**config.mk**
```make
export PLATFORM = asap7
export DESIGN_NAME = fifo_wr_arbiter_flat
export DESIGN_NICKNAME = d
export VERILOG_FILES = /design/src/rtl/fifo_arb_pkg.sv /design/src/rtl/fifo_wr_arbiter_if.sv /design/src/rtl/rr_pick.sv /design/src/rtl/fifo_wr_arbiter.sv /design/src/flat_wrapper.sv
export SDC_FILE = /design/constraint.sdc
export NUM_CORES = 1
export LEC_CHECK = 0
export ABC_AREA = 1
export BUFFER_PORTS_ARGS = -buffer_cell BUFx2_ASAP7_75t_R
export CAP_MARGIN = 20
export CORE_MARGIN = 1.2
export CORE_UTILIZATION = 40
export CORNER = WC
export DETAILED_ROUTE_END_ITERATION = 12
export PLACE_DENSITY = 0.77
export SLEW_MARGIN = 15
export SYNTH_ARGS = -nofsm -noshare
export SYNTH_HDL_FRONTEND = slang
export SYNTH_SLANG_ARGS = --single-unit
```
**constraint.sdc**
```tcl
# times in ps, capacitances in fF
create_clock -name w_clk -period 555 [get_ports w_clk]
set_input_delay 83.25 -clock w_clk [delete_from_list [all_inputs] [get_ports w_clk]]
set_output_delay 83.25 -clock w_clk [all_outputs]
set_load 0.5 [all_outputs]
```
**src/rtl/fifo_arb_pkg.sv**
```systemverilog
// Shared types for the FIFO write-port arbiter: word width, data word and FSM state.
package fifo_arb_pkg;

  localparam int unsigned DATA_W = 24;

  typedef enum logic {IDLE, BURST} arb_state_t;

  typedef logic [DATA_W-1:0] word_t;

endpackage

```
**src/rtl/fifo_wr_arbiter_if.sv**
```systemverilog
// Requester-side and FIFO-write-side signals of the write arbiter, grouped as one bundle.
interface fifo_wr_arbiter_if #(
  parameter int unsigned NUM_REQ = 4
);
  import fifo_arb_pkg::*;

  localparam int unsigned IdxW = $clog2(NUM_REQ);

  logic [NUM_REQ-1:0]        req_valid;
  logic [NUM_REQ-1:0]        req_last;
  word_t [NUM_REQ-1:0]       req_data;
  logic [NUM_REQ-1:0]        req_ready;
  logic                      full;
  logic                      w_enable;
  word_t                     w_data;
  logic [IdxW-1:0]           grant_id;
  logic                      busy;
  logic [31:0]               words_written;

  modport master (
    input  req_valid, req_last, req_data, full,
    output req_ready, w_enable, w_data, grant_id, busy, words_written
  );

  modport slave (
    output req_valid, req_last, req_data, full,
    input  req_ready, w_enable, w_data, grant_id, busy, words_written
  );

endinterface

```
**src/rtl/rr_pick.sv**
```systemverilog
// Combinational round-robin picker: first set request bit scanning upward from ptr_i+1.
module rr_pick #(
  parameter  int unsigned NUM_REQ = 4,
  localparam int unsigned IdxW    = $clog2(NUM_REQ)
) (
  input  logic [NUM_REQ-1:0] req_i,
  input  logic [IdxW-1:0]    ptr_i,
  output logic [IdxW-1:0]    idx_o,
  output logic               any_o
);

  logic [IdxW-1:0] cand;

  always_comb begin
    idx_o = '0;
    any_o = 1'b0;
    cand  = '0;
    // k = NUM_REQ wraps back to ptr_i itself, so the last owner is considered last.
    for (int unsigned k = 1; k <= NUM_REQ; k++) begin
      cand = IdxW'((32'(ptr_i) + k) % NUM_REQ);
      if (!any_o && req_i[cand]) begin
        any_o = 1'b1;
        idx_o = cand;
      end
    end
  end

endmodule

```
**src/rtl/fifo_wr_arbiter.sv**
```systemverilog
// Round-robin burst arbiter sharing the async FIFO write port among NUM_REQ requesters.
module fifo_wr_arbiter
  import fifo_arb_pkg::*;
#(
  parameter int unsigned NUM_REQ      = 4,
  parameter int unsigned MAX_BURST    = 8,
  parameter int unsigned IDLE_TIMEOUT = 4
) (
  input  logic                 w_clk,
  input  logic                 w_rst,
  fifo_wr_arbiter_if.master    bus
);

  localparam int unsigned IdxW = $clog2(NUM_REQ);

  arb_state_t          state_q;
  logic [IdxW-1:0]     grant_q;
  logic [IdxW-1:0]     rr_ptr_q;
  logic [7:0]          beat_cnt_q;
  logic [3:0]          idle_cnt_q;
  logic [31:0]         words_q;

  logic [IdxW-1:0]     winner;
  logic                any_req;
  logic                in_burst;
  logic                gnt_valid;
  logic                gnt_last;
  logic                xfer;
  logic                idle_tick;
  logic                release_burst;
  logic [NUM_REQ-1:0]  ready;

  rr_pick #(
    .NUM_REQ (NUM_REQ)
  ) u_rr_pick (
    .req_i (bus.req_valid),
    .ptr_i (rr_ptr_q),
    .idx_o (winner),
    .any_o (any_req)
  );

  assign in_burst  = (state_q == BURST);
  assign gnt_valid = bus.req_valid[grant_q];
  assign gnt_last  = bus.req_last[grant_q];
  assign xfer      = in_burst & gnt_valid & ~bus.full;
  // Full stalls neither count as idle nor release the grant.
  assign idle_tick = in_burst & ~gnt_valid & ~bus.full;

  assign release_burst = (xfer && (gnt_last || beat_cnt_q == 8'(MAX_BURST - 1))) ||
                         (idle_tick && idle_cnt_q == 4'(IDLE_TIMEOUT - 1));

  always_comb begin
    ready = '0;
    if (in_burst && !bus.full) begin
      ready[grant_q] = 1'b1;
    end
  end

  assign bus.req_ready     = ready;
  assign bus.w_enable      = xfer;
  assign bus.w_data        = xfer ? bus.req_data[grant_q] : '0;
  assign bus.grant_id      = grant_q;
  assign bus.busy          = in_burst;
  assign bus.words_written = words_q;

  always_ff @(posedge w_clk or posedge w_rst) begin
    if (w_rst) begin
      state_q    <= IDLE;
      grant_q    <= '0;
      rr_ptr_q   <= IdxW'(NUM_REQ - 1);
      beat_cnt_q <= '0;
      idle_cnt_q <= '0;
      words_q    <= '0;
    end else begin
      unique case (state_q)
        IDLE: begin
          if (any_req) begin
            grant_q    <= winner;
            state_q    <= BURST;
            beat_cnt_q <= '0;
            idle_cnt_q <= '0;
          end
        end
        BURST: begin
          if (xfer) begin
            beat_cnt_q <= beat_cnt_q + 8'd1;
            words_q    <= words_q + 32'd1;
            idle_cnt_q <= '0;
          end else if (idle_tick) begin
            idle_cnt_q <= idle_cnt_q + 4'd1;
          end
          if (release_burst) begin
            state_q  <= IDLE;
            rr_ptr_q <= grant_q;
          end
        end
        default: state_q <= IDLE;
      endcase
    end
  end

endmodule
```
**src/flat_wrapper.sv**
```systemverilog
// flat-port wrapper written by rule: the top's interface ports become plain ports
module fifo_wr_arbiter_flat import fifo_arb_pkg::*;
#(
  parameter int unsigned NUM_REQ      = 4,
  parameter int unsigned MAX_BURST    = 8,
  parameter int unsigned IDLE_TIMEOUT = 4
)
  (w_clk, w_rst, bus_req_valid, bus_req_last, bus_req_data, bus_full, bus_req_ready, bus_w_enable, bus_w_data, bus_grant_id, bus_busy, bus_words_written);
  fifo_wr_arbiter_if #(.NUM_REQ(NUM_REQ)) bus_i ();
  input  logic w_clk;
  input  logic w_rst;
  input wire logic [$bits(bus_i.req_valid)-1:0] bus_req_valid;
  input wire logic [$bits(bus_i.req_last)-1:0] bus_req_last;
  input wire logic [$bits(bus_i.req_data)-1:0] bus_req_data;
  input wire logic [$bits(bus_i.full)-1:0] bus_full;
  output wire logic [$bits(bus_i.req_ready)-1:0] bus_req_ready;
  output wire logic [$bits(bus_i.w_enable)-1:0] bus_w_enable;
  output wire logic [$bits(bus_i.w_data)-1:0] bus_w_data;
  output wire logic [$bits(bus_i.grant_id)-1:0] bus_grant_id;
  output wire logic [$bits(bus_i.busy)-1:0] bus_busy;
  output wire logic [$bits(bus_i.words_written)-1:0] bus_words_written;
  assign bus_i.req_valid = bus_req_valid;
  assign bus_i.req_last = bus_req_last;
  assign bus_i.req_data = bus_req_data;
  assign bus_i.full = bus_full;
  assign bus_req_ready = bus_i.req_ready;
  assign bus_w_enable = bus_i.w_enable;
  assign bus_w_data = bus_i.w_data;
  assign bus_grant_id = bus_i.grant_id;
  assign bus_busy = bus_i.busy;
  assign bus_words_written = bus_i.words_written;
  fifo_wr_arbiter #(.NUM_REQ(NUM_REQ), .MAX_BURST(MAX_BURST), .IDLE_TIMEOUT(IDLE_TIMEOUT)) u_core (.w_clk(w_clk), .w_rst(w_rst), .bus(bus_i));
endmodule
```
After elaboration in Yosys (flattened, before gate mapping) --
Index checks and enable logic that the tools add are counted.
Operators by class: bitwise gates (word level) 7, equality and inequality tests 5, magnitude comparators 6, add/subtract/negate cells 7, reductions and logical operators 18, multiplexer cells 36
Operators by type and width (number):
- binary-select mux 24 bit (select 2 bit) | 1
- two-way mux 24 bit | 2
- adder 32 x 1 -> 32 bit, second input constant | 1
- two-way mux 4 bit | 4
- two-way mux 8 bit | 2
- one-hot mux 8 bit (2 select lines) | 1
- less-than comparator 2 x 3 -> 1 bit, second input constant | 5
- two-way mux 1 bit | 13
- binary-select mux 1 bit (select 2 bit) | 6
- AND reduction 2 bit | 5
- adder 8 x 1 -> 8 bit, second input constant | 1
- == test 8 x 3 -> 1 bit, second input constant | 1
- two-way mux 2 bit | 4
- one-hot mux 4 bit (2 select lines) | 1
- logical AND 1 bit | 7
- adder 2 x 1 -> 2 bit, second input constant | 2
- adder 2 bit, second input constant | 2
- adder 4 x 1 -> 4 bit, second input constant | 1
- bitwise AND 1 bit | 4
- == test 4 x 2 -> 1 bit, second input constant | 1
- zero test 1 bit | 4
- inequality test 3 bit, second input constant | 1
- NOT 1 bit | 3
- demux 1 bit (select 2 bit) | 1
- other kinds (5) | 6
Storage, ports and cells: output and inout bits 64, flip-flop bits (word level) 49, bits of input ports 107

Longest topological paths before layout --
Gate-level depths: netlist of the first run.
depth after elaboration 15, depth in mapped cells 9

By module --
A second synthesis of the first run with hierarchy kept.
Unflattened totals: cell total of the unflattened synthesis 513, area total of the unflattened synthesis 64.065 um^2
By module, submodules not included:
- fifo_wr_arbiter | instances 1, cells each 465, area each 59.268 um^2
- rr_pick | instances 1, cells each 48, area each 4.797 um^2

Worst setup path after synthesis of the first run --
No wires, ideal clock.
kind reg2out, from reg u_core.grant_q[0] (netlist: u_core.bus.grant_id[0]), to out bus_w_data[10], cell stages (with the launch flop) 9, slack 48.7 ps, buffers on the path 3, data arrival time 423.0 ps, cell sequence DFFASRHQNx1 BUFx6f NAND2x1 AOI21x1 OAI21x1 INVx3 BUFx6f BUFx3 OA21x2
On the way: longest elaborated chain between the ends 5
RTL lines:
- from (decl) | RTL line fifo_wr_arbiter.sv:17 | logic [IdxW-1:0] grant_q;
- from (signal assigned) | RTL line fifo_wr_arbiter.sv:78 | grant_q <= winner;
- binary-select mux 1 bit (select 2 bit) | RTL line fifo_wr_arbiter.sv:43 | assign gnt_valid = bus.req_valid[grant_q];
- two-way mux 1 bit (implied by the code) | RTL line fifo_wr_arbiter.sv:43
- bitwise AND 1 bit (2 in a row) | RTL line fifo_wr_arbiter.sv:45 | assign xfer = in_burst & gnt_valid & ~bus.full;
- two-way mux 24 bit * | RTL line fifo_wr_arbiter.sv:61 | assign bus.w_data = xfer ? bus.req_data[grant_q] : '0;
- to (decl) | RTL line flat_wrapper.sv:18 | output wire logic [$bits(bus_i.w_data)-1:0] bus_w_data;
Mark *: on every way between the ends. The rest lies on a longest branch, timed or not. The select of a mux whose other input is x is not followed.

Worst setup path after layout of the first run --
from reg u_core.grant_q[0] (netlist: u_core.bus.grant_id[0]), to out bus_w_data[5]
The elaborated chain is that of the path after synthesis.

==> results of run 1 <==
[worst paths after layout]
path / start / end / slack [ps]
max reg2reg: u_core.bus.grant_id[0]$_DFFE_PP0P_ / u_core.bus.words_written[4]$_DFFE_PP0P_ / 23
min: w_rst / u_core.bus.words_written[3]$_DFFE_PP0P_ / 45
max in group asynchronous: w_rst / u_core.bus.words_written[21]$_DFFE_PP0P_ / 361
min in group w_clk: u_core.bus.words_written[31]$_DFFE_PP0P_ / u_core.bus.words_written[31]$_DFFE_PP0P_ / 82
max: u_core.bus.grant_id[0]$_DFFE_PP0P_ / bus_w_data[5] / 15
min reg2reg: u_core.bus.words_written[31]$_DFFE_PP0P_ / u_core.bus.words_written[31]$_DFFE_PP0P_ / 82
[cell type report]
class                      count  area [µm²]
clock inverter                 1       0.102
tap                           92        2.68
inverter                      70        3.24
clock buffer                   7       0.889
tie                           49        2.14
timing repair buffer         192        14.7
sequential                    49        18.6
timing repair inverter         2       0.160
multi-input combinational    390        41.5
fill                         897        72.9
[per-layer routing]
layer	vias to the layer above	track usage, %	share of wire [%]
M2	2828	18.6	38
M4	131	1.93	8.6
M5	0	4.21	8.2
M1	2132	-	-
M3	340	15.7	46
M7	-	0	0
M6	0	0	0
[Yosys cell counts]
cell type / instances / area share, %
BUFx6f_ASAP7_75t_R: 5 / 1.1
AO22x1_ASAP7_75t_R: 48 / 9.7
AND4x1_ASAP7_75t_R: 2 / 0.32
OA21x2_ASAP7_75t_R: 27 / 4.3
AND3x1_ASAP7_75t_R: 13 / 1.8
AND2x2_ASAP7_75t_R: 25 / 3.4
AOI22x1_ASAP7_75t_R: 1 / 0.23
OAI22x1_ASAP7_75t_R: 1 / 0.23
BUFx4f_ASAP7_75t_R: 1 / 0.18
NOR2x2_ASAP7_75t_R: 2 / 0.45
XOR2x2_ASAP7_75t_R: 25 / 6.2
NAND3x1_ASAP7_75t_R: 7 / 1.7
BUFx2_ASAP7_75t_R: 9 / 1.0
INVx1_ASAP7_75t_R: 66 / 4.5
AO21x1_ASAP7_75t_R: 11 / 1.5
BUFx3_ASAP7_75t_R: 3 / 0.41
OR4x1_ASAP7_75t_R: 1 / 0.16
INVx3_ASAP7_75t_R: 2 / 0.23
INVx2_ASAP7_75t_R: 1 / 0.090
DFFASRHQNx1_ASAP7_75t_R: 49 / 29
AOI21x1_ASAP7_75t_R: 21 / 3.8
NAND2x2_ASAP7_75t_R: 2 / 0.45
NOR2x1_ASAP7_75t_R: 79 / 11
INVx5_ASAP7_75t_R: 1 / 0.16
OAI21x1_ASAP7_75t_R: 29 / 5.2
OR3x1_ASAP7_75t_R: 4 / 0.54
TIEHIx1_ASAP7_75t_R: 1 / 0.068
NOR3x1_ASAP7_75t_R: 7 / 1.7
NAND2x1_ASAP7_75t_R: 84 / 11
[logic make-up after synthesis]
family / share of synthesized area [%]
other cells: 0.0675
buf+inv: 7.65
flops: 28.7
compound gates: 24.9
xor+xnor: 6.19
simple gates: 32.5
[stage by stage]
stage               setup TNS, ps  power, mW  area, µm²  hold WS, ps  instances
floorplan                       0      0.343       66.9         78.8        575
global placement                0      0.395       81.3         81.8        833
detailed placement              0      0.397       81.3         84.3        833
CTS                          -230      0.454       82.8         48.3        842
global route                -4.27      0.491       84.0         46.2        852
finish                          0      0.468       84.0         45.4        852
[state kept, by name, indices dropped and copies added, names as in the netlist]
register,flops
u_core.bus.words_written,32
u_core.beat_cnt_q,8
u_core.idle_cnt_q,4
u_core.bus.grant_id,2
u_core.rr_ptr_q,2
u_core.bus.busy,1
[power breakdown]
group | internal [mW] | switching [mW]
Sequential | 0.0869 | 0.0228
Clock | 0.0244 | 0.0266
Combinational | 0.141 | 0.165
Total | 0.252 | 0.215
[repair_timing]
item	in CTS	in global routing
gates resized for setup	26	11
cloned	0	3
endpoints found under the setup margin	27	31
pin swaps	0	1
setup buffers	1	7
[placed cells by master, fill, tap and decap left out, drive strengths merged]
cell type	instances
NAND3	7
AOI22	1
NOR2	82
AND3	13
DFFASRHQN	49
NOR3	7
OR3	4
INV	73
AO22	48
BUF	199
AOI21	21
OA21	27
OAI22	1
TIEHI	49
NAND2	86
AND4	2
XOR2	25
OR4	1
OAI21	29
AO21	11
AND2	25
==> results.rst, run 1 <==
.. list-table::
   :header-rows: 1

   * - Metric
     - Value
   * - Vias per cell
     - around 6.4
   * - Global route total overflow
     - 0
   * - Max Fclk
     - 1.85 GHz
   * - First-pass GRT wire length
     - between 2 and 2.5 mm
   * - Final Critical Period
     - approximately 540 ps
   * - Endpoints failing setup
     - 0
   * - Total number of yosys warnings
     - 1
   * - Cells along the critical path
     - INVx3 > NAND2x1 > AOI21x1 > OAI21x1 > BUFx6f > INVx4 > OA21x2 > BUFx3
   * - Critical path endpoint category
     - primary output
   * - Count of TritonRoute iterations in the first routing pass
     - 2
   * - End-of-flow core utilization
     - between 50% and 60%
   * - Slowest-stage cell, CP
     - DFFASRHQNx1_ASAP7_75t_R
   * - # diodes
     - 0
   * - Max Transition Viols Final
     - 0
   * - IO Pins
     - approximately 170
   * - Post-route DRC
     - 0
   * - Global router's overall resource usage
     - under 10%
   * - Fraction of layout cells with a size suffix above 1
     - a little under two fifths
   * - Worst path max stage delay
     - around 130 ps
   * - Worst path required time
     - 472 ps
   * - Startpoint kind of the worst setup timing path
     - flip-flop
   * - Initial core utilization
     - around two fifths
   * - Number of standard-cell rows in the floorplan
     - 46
   * - Routed M3 length
     - 745 µm
   * - Worst reg2reg path depth
     - 7
   * - Antenna-violating nets left
     - 0
   * - Routed Wire Length
     - between 1.5 and 2 mm
   * - Endpoints failing hold
     - 0
   * - Leak Pwr
     - around 940 nW
   * - Routed length on M4
     - between 100 and 150 µm
   * - Maximum level of the CTS H-tree
     - 2
   * - Full die area
     - ~230 µm²
   * - Die Ht
     - about 15 µm
   * - Critical Path Fanout Max
     - 10
   * - Cell area after technology mapping
     - 64.8 µm²
   * - Gpl congestion
     - between 0.6 and 0.7
   * - CTS Root Buffer Type
     - BUFx4_ASAP7_75t_R
   * - Result of the run
     - finished clean
   * - Total number of cells along the worst setup path
     - 8
   * - Post-detailed-placement half-perimeter wirelength
     - about 1.3 mm
   * - Worst vdd rail ir drop
     - 0.00185 V
   * - Synth-to-Final Area Change
     - 29.7%
   * - Cell family with most CP delay
     - flip-flops
   * - Number of nets at the end of the flow
     - about 870
   * - Buffers on Ports
     - 170
   * - Setup WS pre-CTS
     - ~2.9 ps
   * - Cts hold-fix bufs
     - 0
   * - Count of mapped cells out of synthesis
     - about 530
   * - Average cell area after synthesis
     - roughly 0.12 µm²
   * - Average wire length per cell after detail routing
     - around 1.9 µm
   * - Final critical-path share of the clock period
     - between 90% and 100%
   * - Buf/Inv on CP
     - 4
   * - Inserted Clock Buffers
     - 5
   * - Power per cell area
     - between 5000 and 6000 nW/µm²
   * - Class of the tightest hold or removal check
     - input port to asynchronous set/reset pin
   * - Number of global-route vias before repair
     - between 4000 and 5000
   * - CTS tree
     - built
   * - Setup Crit Path Kind
     - flip-flop to primary output
   * - Routed vias
     - 5431
   * - Critical Path AT
     - between 400 and 500 ps
   * - Max Buffers Root-to-Sink
     - 2
   * - Pin count of the biggest net entering global routing
     - 33
   * - Iteration-0 DRC Markers
     - 90
   * - Floorplan Core Area
     - between 150 and 200 µm²
   * - Final clock skew
     - between 7 and 8 ps
   * - M2 wire length
     - approximately 610 µm
   * - Number of violations of the max-capacitance limit
     - 0
   * - Count of distinct cell types in the synthesized netlist
     - 29
   * - Width of the chip
     - 15.1 µm
   * - Clock insertion delay at the later pin of the skew report
     - 85 ps
   * - Actual slew at the worst max-slew pin
     - 231 ps
   * - Clock slew at the register clock pins of the worst setup and hold paths
     - 42 ps
   * - FF+latch count, synth
     - slightly below 50
   * - Post-route worst setup slack
     - 14.9 ps
   * - Clock net sink count
     - just under 50
   * - Normalized max-slew margin
     - between 20% and 30%
   * - Portion of the post-synthesis area used by sequential elements
     - 28.7%
(Power assumes the default switching activity.)
==> run 2, diff against run 1 <==
Settings changed: PLACE_DENSITY 0.77 to 0.8, REMOVE_ABC_BUFFERS from default to 1.
Clock period 555 ps to 440 ps, I/O delays scaled along.
==> results.rst, run 2 (synthesis results as in run 1) <==
.. list-table::
   :header-rows: 1

   * - Metric
     - Value
   * - Final Critical Period
     - 510 ps
   * - Clock net sink count
     - 49 (unchanged)
   * - IO Pins
     - 171 (unchanged)
   * - Critical path endpoint category
     - primary output
   * - Internal power consumption
     - 0.344 mW (+36%)
   * - Clock network fraction of total power
     - 8.7% (-2.2 points)
   * - Worst path required time
     - 374 ps (-98 ps)
   * - Die Ht
     - 15.1 µm (unchanged)
   * - Dominant cell type by count on the critical path
     - BUFx3_ASAP7_75t_R
   * - Clock slew at the register clock pins of the worst setup and hold paths
     - 43 ps (about the same)
   * - Critical R2R Capture
     - u_core.bus.words_written[7]$_DFFE_PP0P_
   * - Initial core utilization
     - 41.3% (unchanged)
   * - Worst reg2reg path depth
     - 12 (+5)
   * - Routed Wire Length
     - 1.66 mm (+1.4%)
   * - Floorplan Core Area
     - 157 µm² (unchanged)
   * - Sw Pwr
     - 0.282 mW (+31%)
   * - Final critical-path share of the clock period
     - 116%
   * - CTS Root Buffer Type
     - BUFx4_ASAP7_75t_R
   * - Vias per cell
     - 6.40 (+0.42%)
   * - Number of violations of the max-capacitance limit
     - 0 (unchanged)
   * - Critical Path AT
     - 444 ps (-13 ps)
   * - Max Buffers Root-to-Sink
     - 2 (unchanged)
   * - # diodes
     - 0 (unchanged)
   * - Average wire length per cell after detail routing
     - 1.88 µm (-1.8%)
   * - Area of the multi-input gates
     - 41.8 µm² (+0.77%)
   * - Inserted Clock Buffers
     - 5 (unchanged)
   * - Final clock skew
     - 6.45 ps (-0.756 ps)
   * - Antenna-violating nets left
     - 0 (unchanged)
   * - End-of-flow core utilization
     - 55.7% (+2.2 points)
   * - Flip-flop count of the largest register, all copies and words added
     - 32 (unchanged)
   * - Setup TNS after final layout
     - -2922 ps (-2922 ps)
   * - Failing checks
     - negative setup slack
   * - Worst path max stage delay
     - 109 ps (-26 ps)
   * - Buffers on Ports
     - 170 (unchanged)
   * - Actual slew at the worst max-slew pin
     - 218 ps (-12.6 ps)
   * - Startpoint kind of the worst setup timing path
     - flip-flop
   * - Leak Pwr
     - 1010 nW (+8.4%)
   * - Setup WS pre-CTS
     - -8.85 ps (-11.7 ps)
   * - Routed vias
     - 5633 (+3.7%)
   * - Pin count of the biggest net entering global routing
     - 47 (+42%)
   * - Full die area
     - 229 µm² (unchanged)
   * - CTS tree
     - built
   * - Maximum level of the CTS H-tree
     - 2 (unchanged)
   * - Setup Crit Path Kind
     - flip-flop to primary output
   * - Clock insertion delay at the later pin of the skew report
     - 85 ps (about the same)
   * - Number of global-route vias before repair
     - 5254 (+6.2%)
   * - Storage element area
     - 18.6 µm² (unchanged)
   * - Cell family with most CP delay
     - buffers and inverters
   * - Buf/Inv on CP
     - 5 (+1)
   * - Iteration-0 DRC Markers
     - 128 (+42%)
   * - Global route total overflow
     - 0 (unchanged)
   * - Combinational power share
     - 70.5% (+4.9 points)
   * - # fillers
     - 846 (-5.7%)
   * - Worst flop-to-flop path startpoint
     - u_core.bus.grant_id[0]$_DFFE_PP0P_
   * - Slowest-stage cell, CP
     - DFFASRHQNx1_ASAP7_75t_R
   * - Unrepaired setup endpoints after global routing
     - true
   * - Flop-to-flop setup slack
     - -67 ps (-90 ps)
   * - Width of the chip
     - 15.1 µm (unchanged)
   * - Placed cell count
     - 849 (+1.9%)
   * - Endpoints failing hold
     - 0 (unchanged)
   * - Max Fclk
     - 1.96 GHz
   * - Fraction of layout cells with a size suffix above 1
     - 41.1% (+3.0 points)
   * - First-pass GRT wire length
     - 2.53 mm (+2.6%)
   * - Post-route DRC
     - 0 (unchanged)
   * - Share of power burned in registers
     - 20.8% (-2.7 points)
   * - Count of TritonRoute iterations in the first routing pass
     - 3 (+1)
   * - Sw frac
     - 45.0% (-0.96 points)
   * - Critical Path Fanout Max
     - 12 (+2)
   * - Global router's overall resource usage
     - 8.49% (+0.23 points)
   * - Final Non-Filler Cells
     - 880 (+3.3%)
   * - Result of the run
     - complete, but fails checks
   * - Endpoints failing setup
     - 72 (+72)
   * - Top library cells by usage in the layout, fill and taps aside
     - BUFx2_ASAP7_75t_R, NAND2x1_ASAP7_75t_R, NOR2x1_ASAP7_75t_R
   * - Synth-to-Final Area Change
     - 34.9%
   * - Max Transition Viols Final
     - 0 (unchanged)
   * - Gpl congestion
     - 0.563 (-6.4%)
   * - Number of nets at the end of the flow
     - 894 (+3.2%)
   * - Most common cell after layout, fill and taps aside
     - BUFx2_ASAP7_75t_R
   * - Number of standard-cell rows in the floorplan
     - 46 (unchanged)
   * - Normalized max-slew margin
     - 31.8% (+3.9 points)
   * - Class of the tightest hold or removal check
     - input port to asynchronous set/reset pin
   * - Total Power
     - 0.626 mW (+34%)
   * - Post-detailed-placement half-perimeter wirelength
     - 1.33 mm (+1.5%)
   * - Cells along the critical path
     - BUFx3 > INVx4 > NAND2x1 > AOI21x1 > OAI21x1 > INVx3 > BUFx6f > OA21x2 > BUFx3
   * - Worst vdd rail ir drop
     - 0.00209 V (+13%)
   * - Power per cell area
     - 7170 nW/µm² (+29%)
   * - Post-route worst setup slack
     - -70.1 ps (-84.9 ps)
-- run 2: changes by cell type in the layout (fill, tap and decap cells not counted), sizes merged --
cell	change
BUF	+30
INV	-1
NOR2	-1
-- run 2: metal layers --
layer	routed length (µm)	global-route usage, %	part of all wire (%)
M7	0	0	0
M6	0	0	0
M5	143	4.43	8.6
M4	157	2.05	9.5
M3	782	16.4	47
M2	573	18.7	35
-- run 2: power by group through the flow --
stage | combinational [mW] | sequential [mW] | clock [mW]
5_1_grt | 0.464 | 0.132 | 0.0588
3_3_place_gp | 0.385 | 0.136 | 0
3_5_place_dp | 0.386 | 0.137 | 0
6_report | 0.442 | 0.130 | 0.0546
2_1_floorplan | 0.266 | 0.145 | 0
4_1_cts | 0.417 | 0.130 | 0.0561
-- run 2: how the worst max path moves through the flow --
| stage | start | endpoint | slack, ps | cells past startpoint |
|---|---|---|---|---|
| 2_1_floorplan | u_core.bus.grant_id[0]$_DFFE_PP0P_ | u_core.beat_cnt_q[2]$_DFFE_PP0P_ | -301 | 9 |
| 3_3_place_gp | u_core.bus.grant_id[0]$_DFFE_PP0P_ | bus_w_data[1] | -4 | 5 |
| 3_5_place_dp | u_core.bus.grant_id[0]$_DFFE_PP0P_ | bus_w_data[4] | -9 | 5 |
| 4_1_cts | u_core.bus.grant_id[0]$_DFFE_PP0P_ | bus_w_data[16] | -67 | 9 |
| 5_1_grt | u_core.bus.grant_id[0]$_DFFE_PP0P_ | bus_w_data[16] | -88 | 9 |
| 6_report | u_core.bus.grant_id[0]$_DFFE_PP0P_ | bus_w_data[16] | -70 | 9 |
-- run 2: what timing repair did --
action | CTS | global route
gates cloned | 1 | 2
hold buffers | 2 | 0
endpoints found under the hold margin | 3 | 0
gates resized for setup | 37 | 22
setup buffers | 7 | 12
pin swaps | 1 | 5
setup endpoints to repair | 36 | 67
-- run 2: worst min-delay path, delay by kind of cell --
family,cells,cell delay [ps]
buffers and inverters,4,93
-- run 2: final cells by class --
class,instances,share of cell area (%)
Multi-Input combinational cell,389,47.8
Sequential cell,49,21.3
Inverter,70,3.70
Tie cell,49,2.45
Tap cell,92,3.07
Clock inverter,2,0.200
Timing Repair Buffer,223,20.8
Clock buffer,6,0.667
-- run 2: stage by stage --
stage | hold slack, ps | area (µm²)
after floorplan | 79.5 | 65.1
after global placement | 73.2 | 83.0
after detailed placement | 72.5 | 83.0
after CTS | 25.9 | 85.5
after global routing | 23.2 | 87.4
final | 25.4 | 87.4
==> run 3, diff against run 2 <==
==> constraint.sdc (replaced) <==
# times in ps, capacitances in fF
create_clock -name w_clk -period 440 [get_ports w_clk]
set_input_delay 110 -clock w_clk [delete_from_list [all_inputs] [get_ports w_clk]]
set_output_delay 110 -clock w_clk [all_outputs]
set_load 0.5 [all_outputs]
==> results.rst, run 3 (synthesis results as in run 1) <==
.. list-table::
   :header-rows: 1

   * - Metric
     - Value
   * - Max Buffers Root-to-Sink
     - 2 (unchanged)
   * - Setup Crit Path Kind
     - flip-flop to primary output
   * - Max Fclk
     - 1.81 GHz (-7.7%)
   * - Placed cell count
     - 863 (+1.6%)
   * - Full die area
     - 229 µm² (unchanged)
   * - Flip-flop count of the largest register, all copies and words added
     - 32 (unchanged)
   * - Normalized max-slew margin
     - 54.2% (+22 points)
   * - Cells along the critical path
     - BUFx3 > INVx4 > BUFx6f > NOR2x2 > BUFx6f > AO22x2 > OA21x2 > BUFx3
   * - Most common cell after layout, fill and taps aside
     - BUFx2_ASAP7_75t_R
   * - Floorplan Core Area
     - 157 µm² (unchanged)
   * - Number of global-route vias before repair
     - 5370 (+2.2%)
   * - Clock insertion delay at the later pin of the skew report
     - 89 ps (+4 ps)
   * - Maximum level of the CTS H-tree
     - 2 (unchanged)
   * - Initial core utilization
     - 41.3% (unchanged)
   * - Result of the run
     - complete, but fails checks
   * - Class of the tightest hold or removal check
     - input port to asynchronous set/reset pin
   * - Unrepaired setup endpoints after global routing
     - true
   * - Buf/Inv on CP
     - 5 (unchanged)
   * - Count of TritonRoute iterations in the first routing pass
     - 4 (+1)
   * - Global route total overflow
     - 0 (unchanged)
   * - Endpoints failing hold
     - 0 (unchanged)
   * - End-of-flow core utilization
     - 57.9% (+2.2 points)
   * - Die Ht
     - 15.1 µm (unchanged)
   * - Slowest-stage cell, CP
     - DFFASRHQNx1_ASAP7_75t_R
   * - Synth-to-Final Area Change
     - 40.3%
   * - Average wire length per cell after detail routing
     - 1.94 µm (+2.9%)
   * - Routed Wire Length
     - 1.74 mm (+5.1%)
   * - Number of standard-cell rows in the floorplan
     - 46 (unchanged)
   * - Placed instance area
     - 84.0 µm² (+1.2%)
   * - Worst flop-to-flop path startpoint
     - u_core.bus.grant_id[0]$_DFFE_PP0P_
   * - Final critical-path share of the clock period
     - 126% (+9.7 points)
   * - Width of the chip
     - 15.1 µm (unchanged)
   * - Inserted Clock Buffers
     - 5 (unchanged)
   * - Global router's overall resource usage
     - 9.02% (+0.53 points)
   * - Cell family with most CP delay
     - buffers and inverters
   * - First-pass GRT wire length
     - 2.67 mm (+5.5%)
   * - Number of violations of the max-capacitance limit
     - 0 (unchanged)
   * - Antenna-violating nets left
     - 0 (unchanged)
   * - Final Non-Filler Cells
     - 899 (+2.2%)
   * - Failing checks
     - negative setup slack
   * - CTS tree
     - built
   * - Critical Path AT
     - 443 ps (about the same)
   * - CTS Root Buffer Type
     - BUFx4_ASAP7_75t_R
   * - Fraction of layout cells with a size suffix above 1
     - 44.4% (+3.2 points)
   * - Critical Path Fanout Max
     - 8 (-4)
   * - Buffers on Ports
     - 170 (unchanged)
   * - Vias per cell
     - 6.39 (-0.12%)
   * - Total Power
     - 0.705 mW (+13%)
   * - Setup WS pre-CTS
     - -42.5 ps (-33.7 ps)
   * - Clock slew at the register clock pins of the worst setup and hold paths
     - 43 ps (about the same)
   * - Power per cell area
     - 7760 nW/µm² (+8.3%)
   * - Setup TNS after final layout
     - -3032 ps (-110 ps)
   * - Worst path max stage delay
     - 108 ps (about the same)
   * - First element of the critical path
     - u_core.bus.grant_id[0]$_DFFE_PP0P_
   * - Iteration-0 DRC Markers
     - 78 (-39%)
   * - Gpl congestion
     - 0.576 (+2.3%)
   * - Final Critical Period
     - 553 ps (+42.7 ps)
   * - Worst path required time
     - 330 ps (-44 ps)
   * - # diodes
     - 0 (unchanged)
   * - Pin count of the biggest net entering global routing
     - 48 (+2.1%)
   * - Top routing layer used
     - M5
   * - Routed length on M4
     - 157 µm (unchanged)
   * - Hold Slack
     - 13.1 ps (-12.3 ps)
   * - Top library cells by usage in the layout, fill and taps aside
     - BUFx2_ASAP7_75t_R, NAND2x1_ASAP7_75t_R, NOR2x1_ASAP7_75t_R
   * - Worst vdd rail ir drop
     - 0.00271 V (+30%)
   * - Actual slew at the worst max-slew pin
     - 147 ps (-71.6 ps)
   * - Routed M3 length
     - 828 µm (+5.9%)
   * - Post-route worst setup slack
     - -113 ps (-42.7 ps)
   * - Final non-filler cell area
     - 90.9 µm² (+4.0%)
   * - Clock net sink count
     - 49 (unchanged)
   * - Final clock skew
     - 8.61 ps (+2.16 ps)
   * - Endpoints failing setup
     - 37 (-49%)
   * - Leak Pwr
     - 1110 nW (+9.3%)
   * - Startpoint kind of the worst setup timing path
     - flip-flop
   * - Max Transition Viols Final
     - 0 (unchanged)
   * - IO Pins
     - 171 (unchanged)
   * - Number of nets at the end of the flow
     - 913 (+2.1%)
   * - Routed vias
     - 5748 (+2.0%)
   * - M2 wire length
     - 619 µm (+8.0%)
   * - Critical path endpoint category
     - primary output
   * - Post-route DRC
     - 0 (unchanged)
   * - Post-detailed-placement half-perimeter wirelength
     - 1.36 mm (+2.3%)
==> run 3: path summary, 6_finish.rpt <==
kind	to	slack (ps)	cells after the start
min in group w_clk	u_core.bus.words_written[31]$_DFFE_PP0P_	83	1
min reg2reg	u_core.bus.words_written[31]$_DFFE_PP0P_	83	1
max	bus_w_data[12]	-113	8
min	u_core.rr_ptr_q[0]$_DFFE_PP1P_	13	2
max reg2reg	u_core.bus.words_written[18]$_DFFE_PP0P_	-16	10
max in group asynchronous	u_core.bus.words_written[20]$_DFFE_PP0P_	305	3
==> run 3: cell type report <==
type	instances	area, µm²
Inverter	70	3.32
Sequential cell	49	18.6
Fill cell	864	66.1
Tie cell	49	2.14
Tap cell	92	2.68
Clock inverter	1	0.0875
Timing Repair Buffer	240	20.6
Clock buffer	7	0.919
Multi-Input combinational cell	389	42.3
Timing Repair inverter	2	0.233
==> run 3: metal layers <==
metal / vias to the layer above / global-route usage, %
M5: 0 / 4.05
M7: - / 0
M2: 2988 / 20.1
M4: 150 / 2.45
M1: 2225 / -
M3: 385 / 17.4
M6: 0 / 0
==> run 3: worst register-to-register path: stages (launching register included) <==
cell and delay [ps]:
DFFASRHQNx1_ASAP7_75t_R 108, BUFx3_ASAP7_75t_R 42, INVx4_ASAP7_75t_R 15, NAND2x1_ASAP7_75t_R 16, AOI21x1_ASAP7_75t_R 24, OAI21x1_ASAP7_75t_R 20, BUFx6f_ASAP7_75t_R 41, BUFx12f_ASAP7_75t_R 35
BUFx12f_ASAP7_75t_R 34, OR3x1_ASAP7_75t_R 48, XOR2x2_ASAP7_75t_R 50
==> run 3: power breakdown <==
| group | switching [mW] | leakage (nW) | internal (mW) |
|---|---|---|---|
| combinational | 0.249 | 986 | 0.258 |
| sequential | 0.0209 | 105 | 0.110 |
| clock | 0.0354 | 18.2 | 0.0320 |
==> run 3: repair_timing <==
item | CTS | global route
setup buffers | 13 | 9
cloned | 8 | 0
gates resized for setup | 91 | 29
hold buffers | 0 | 0
setup endpoints to repair | 66 | 61
pin swaps | 31 | 14
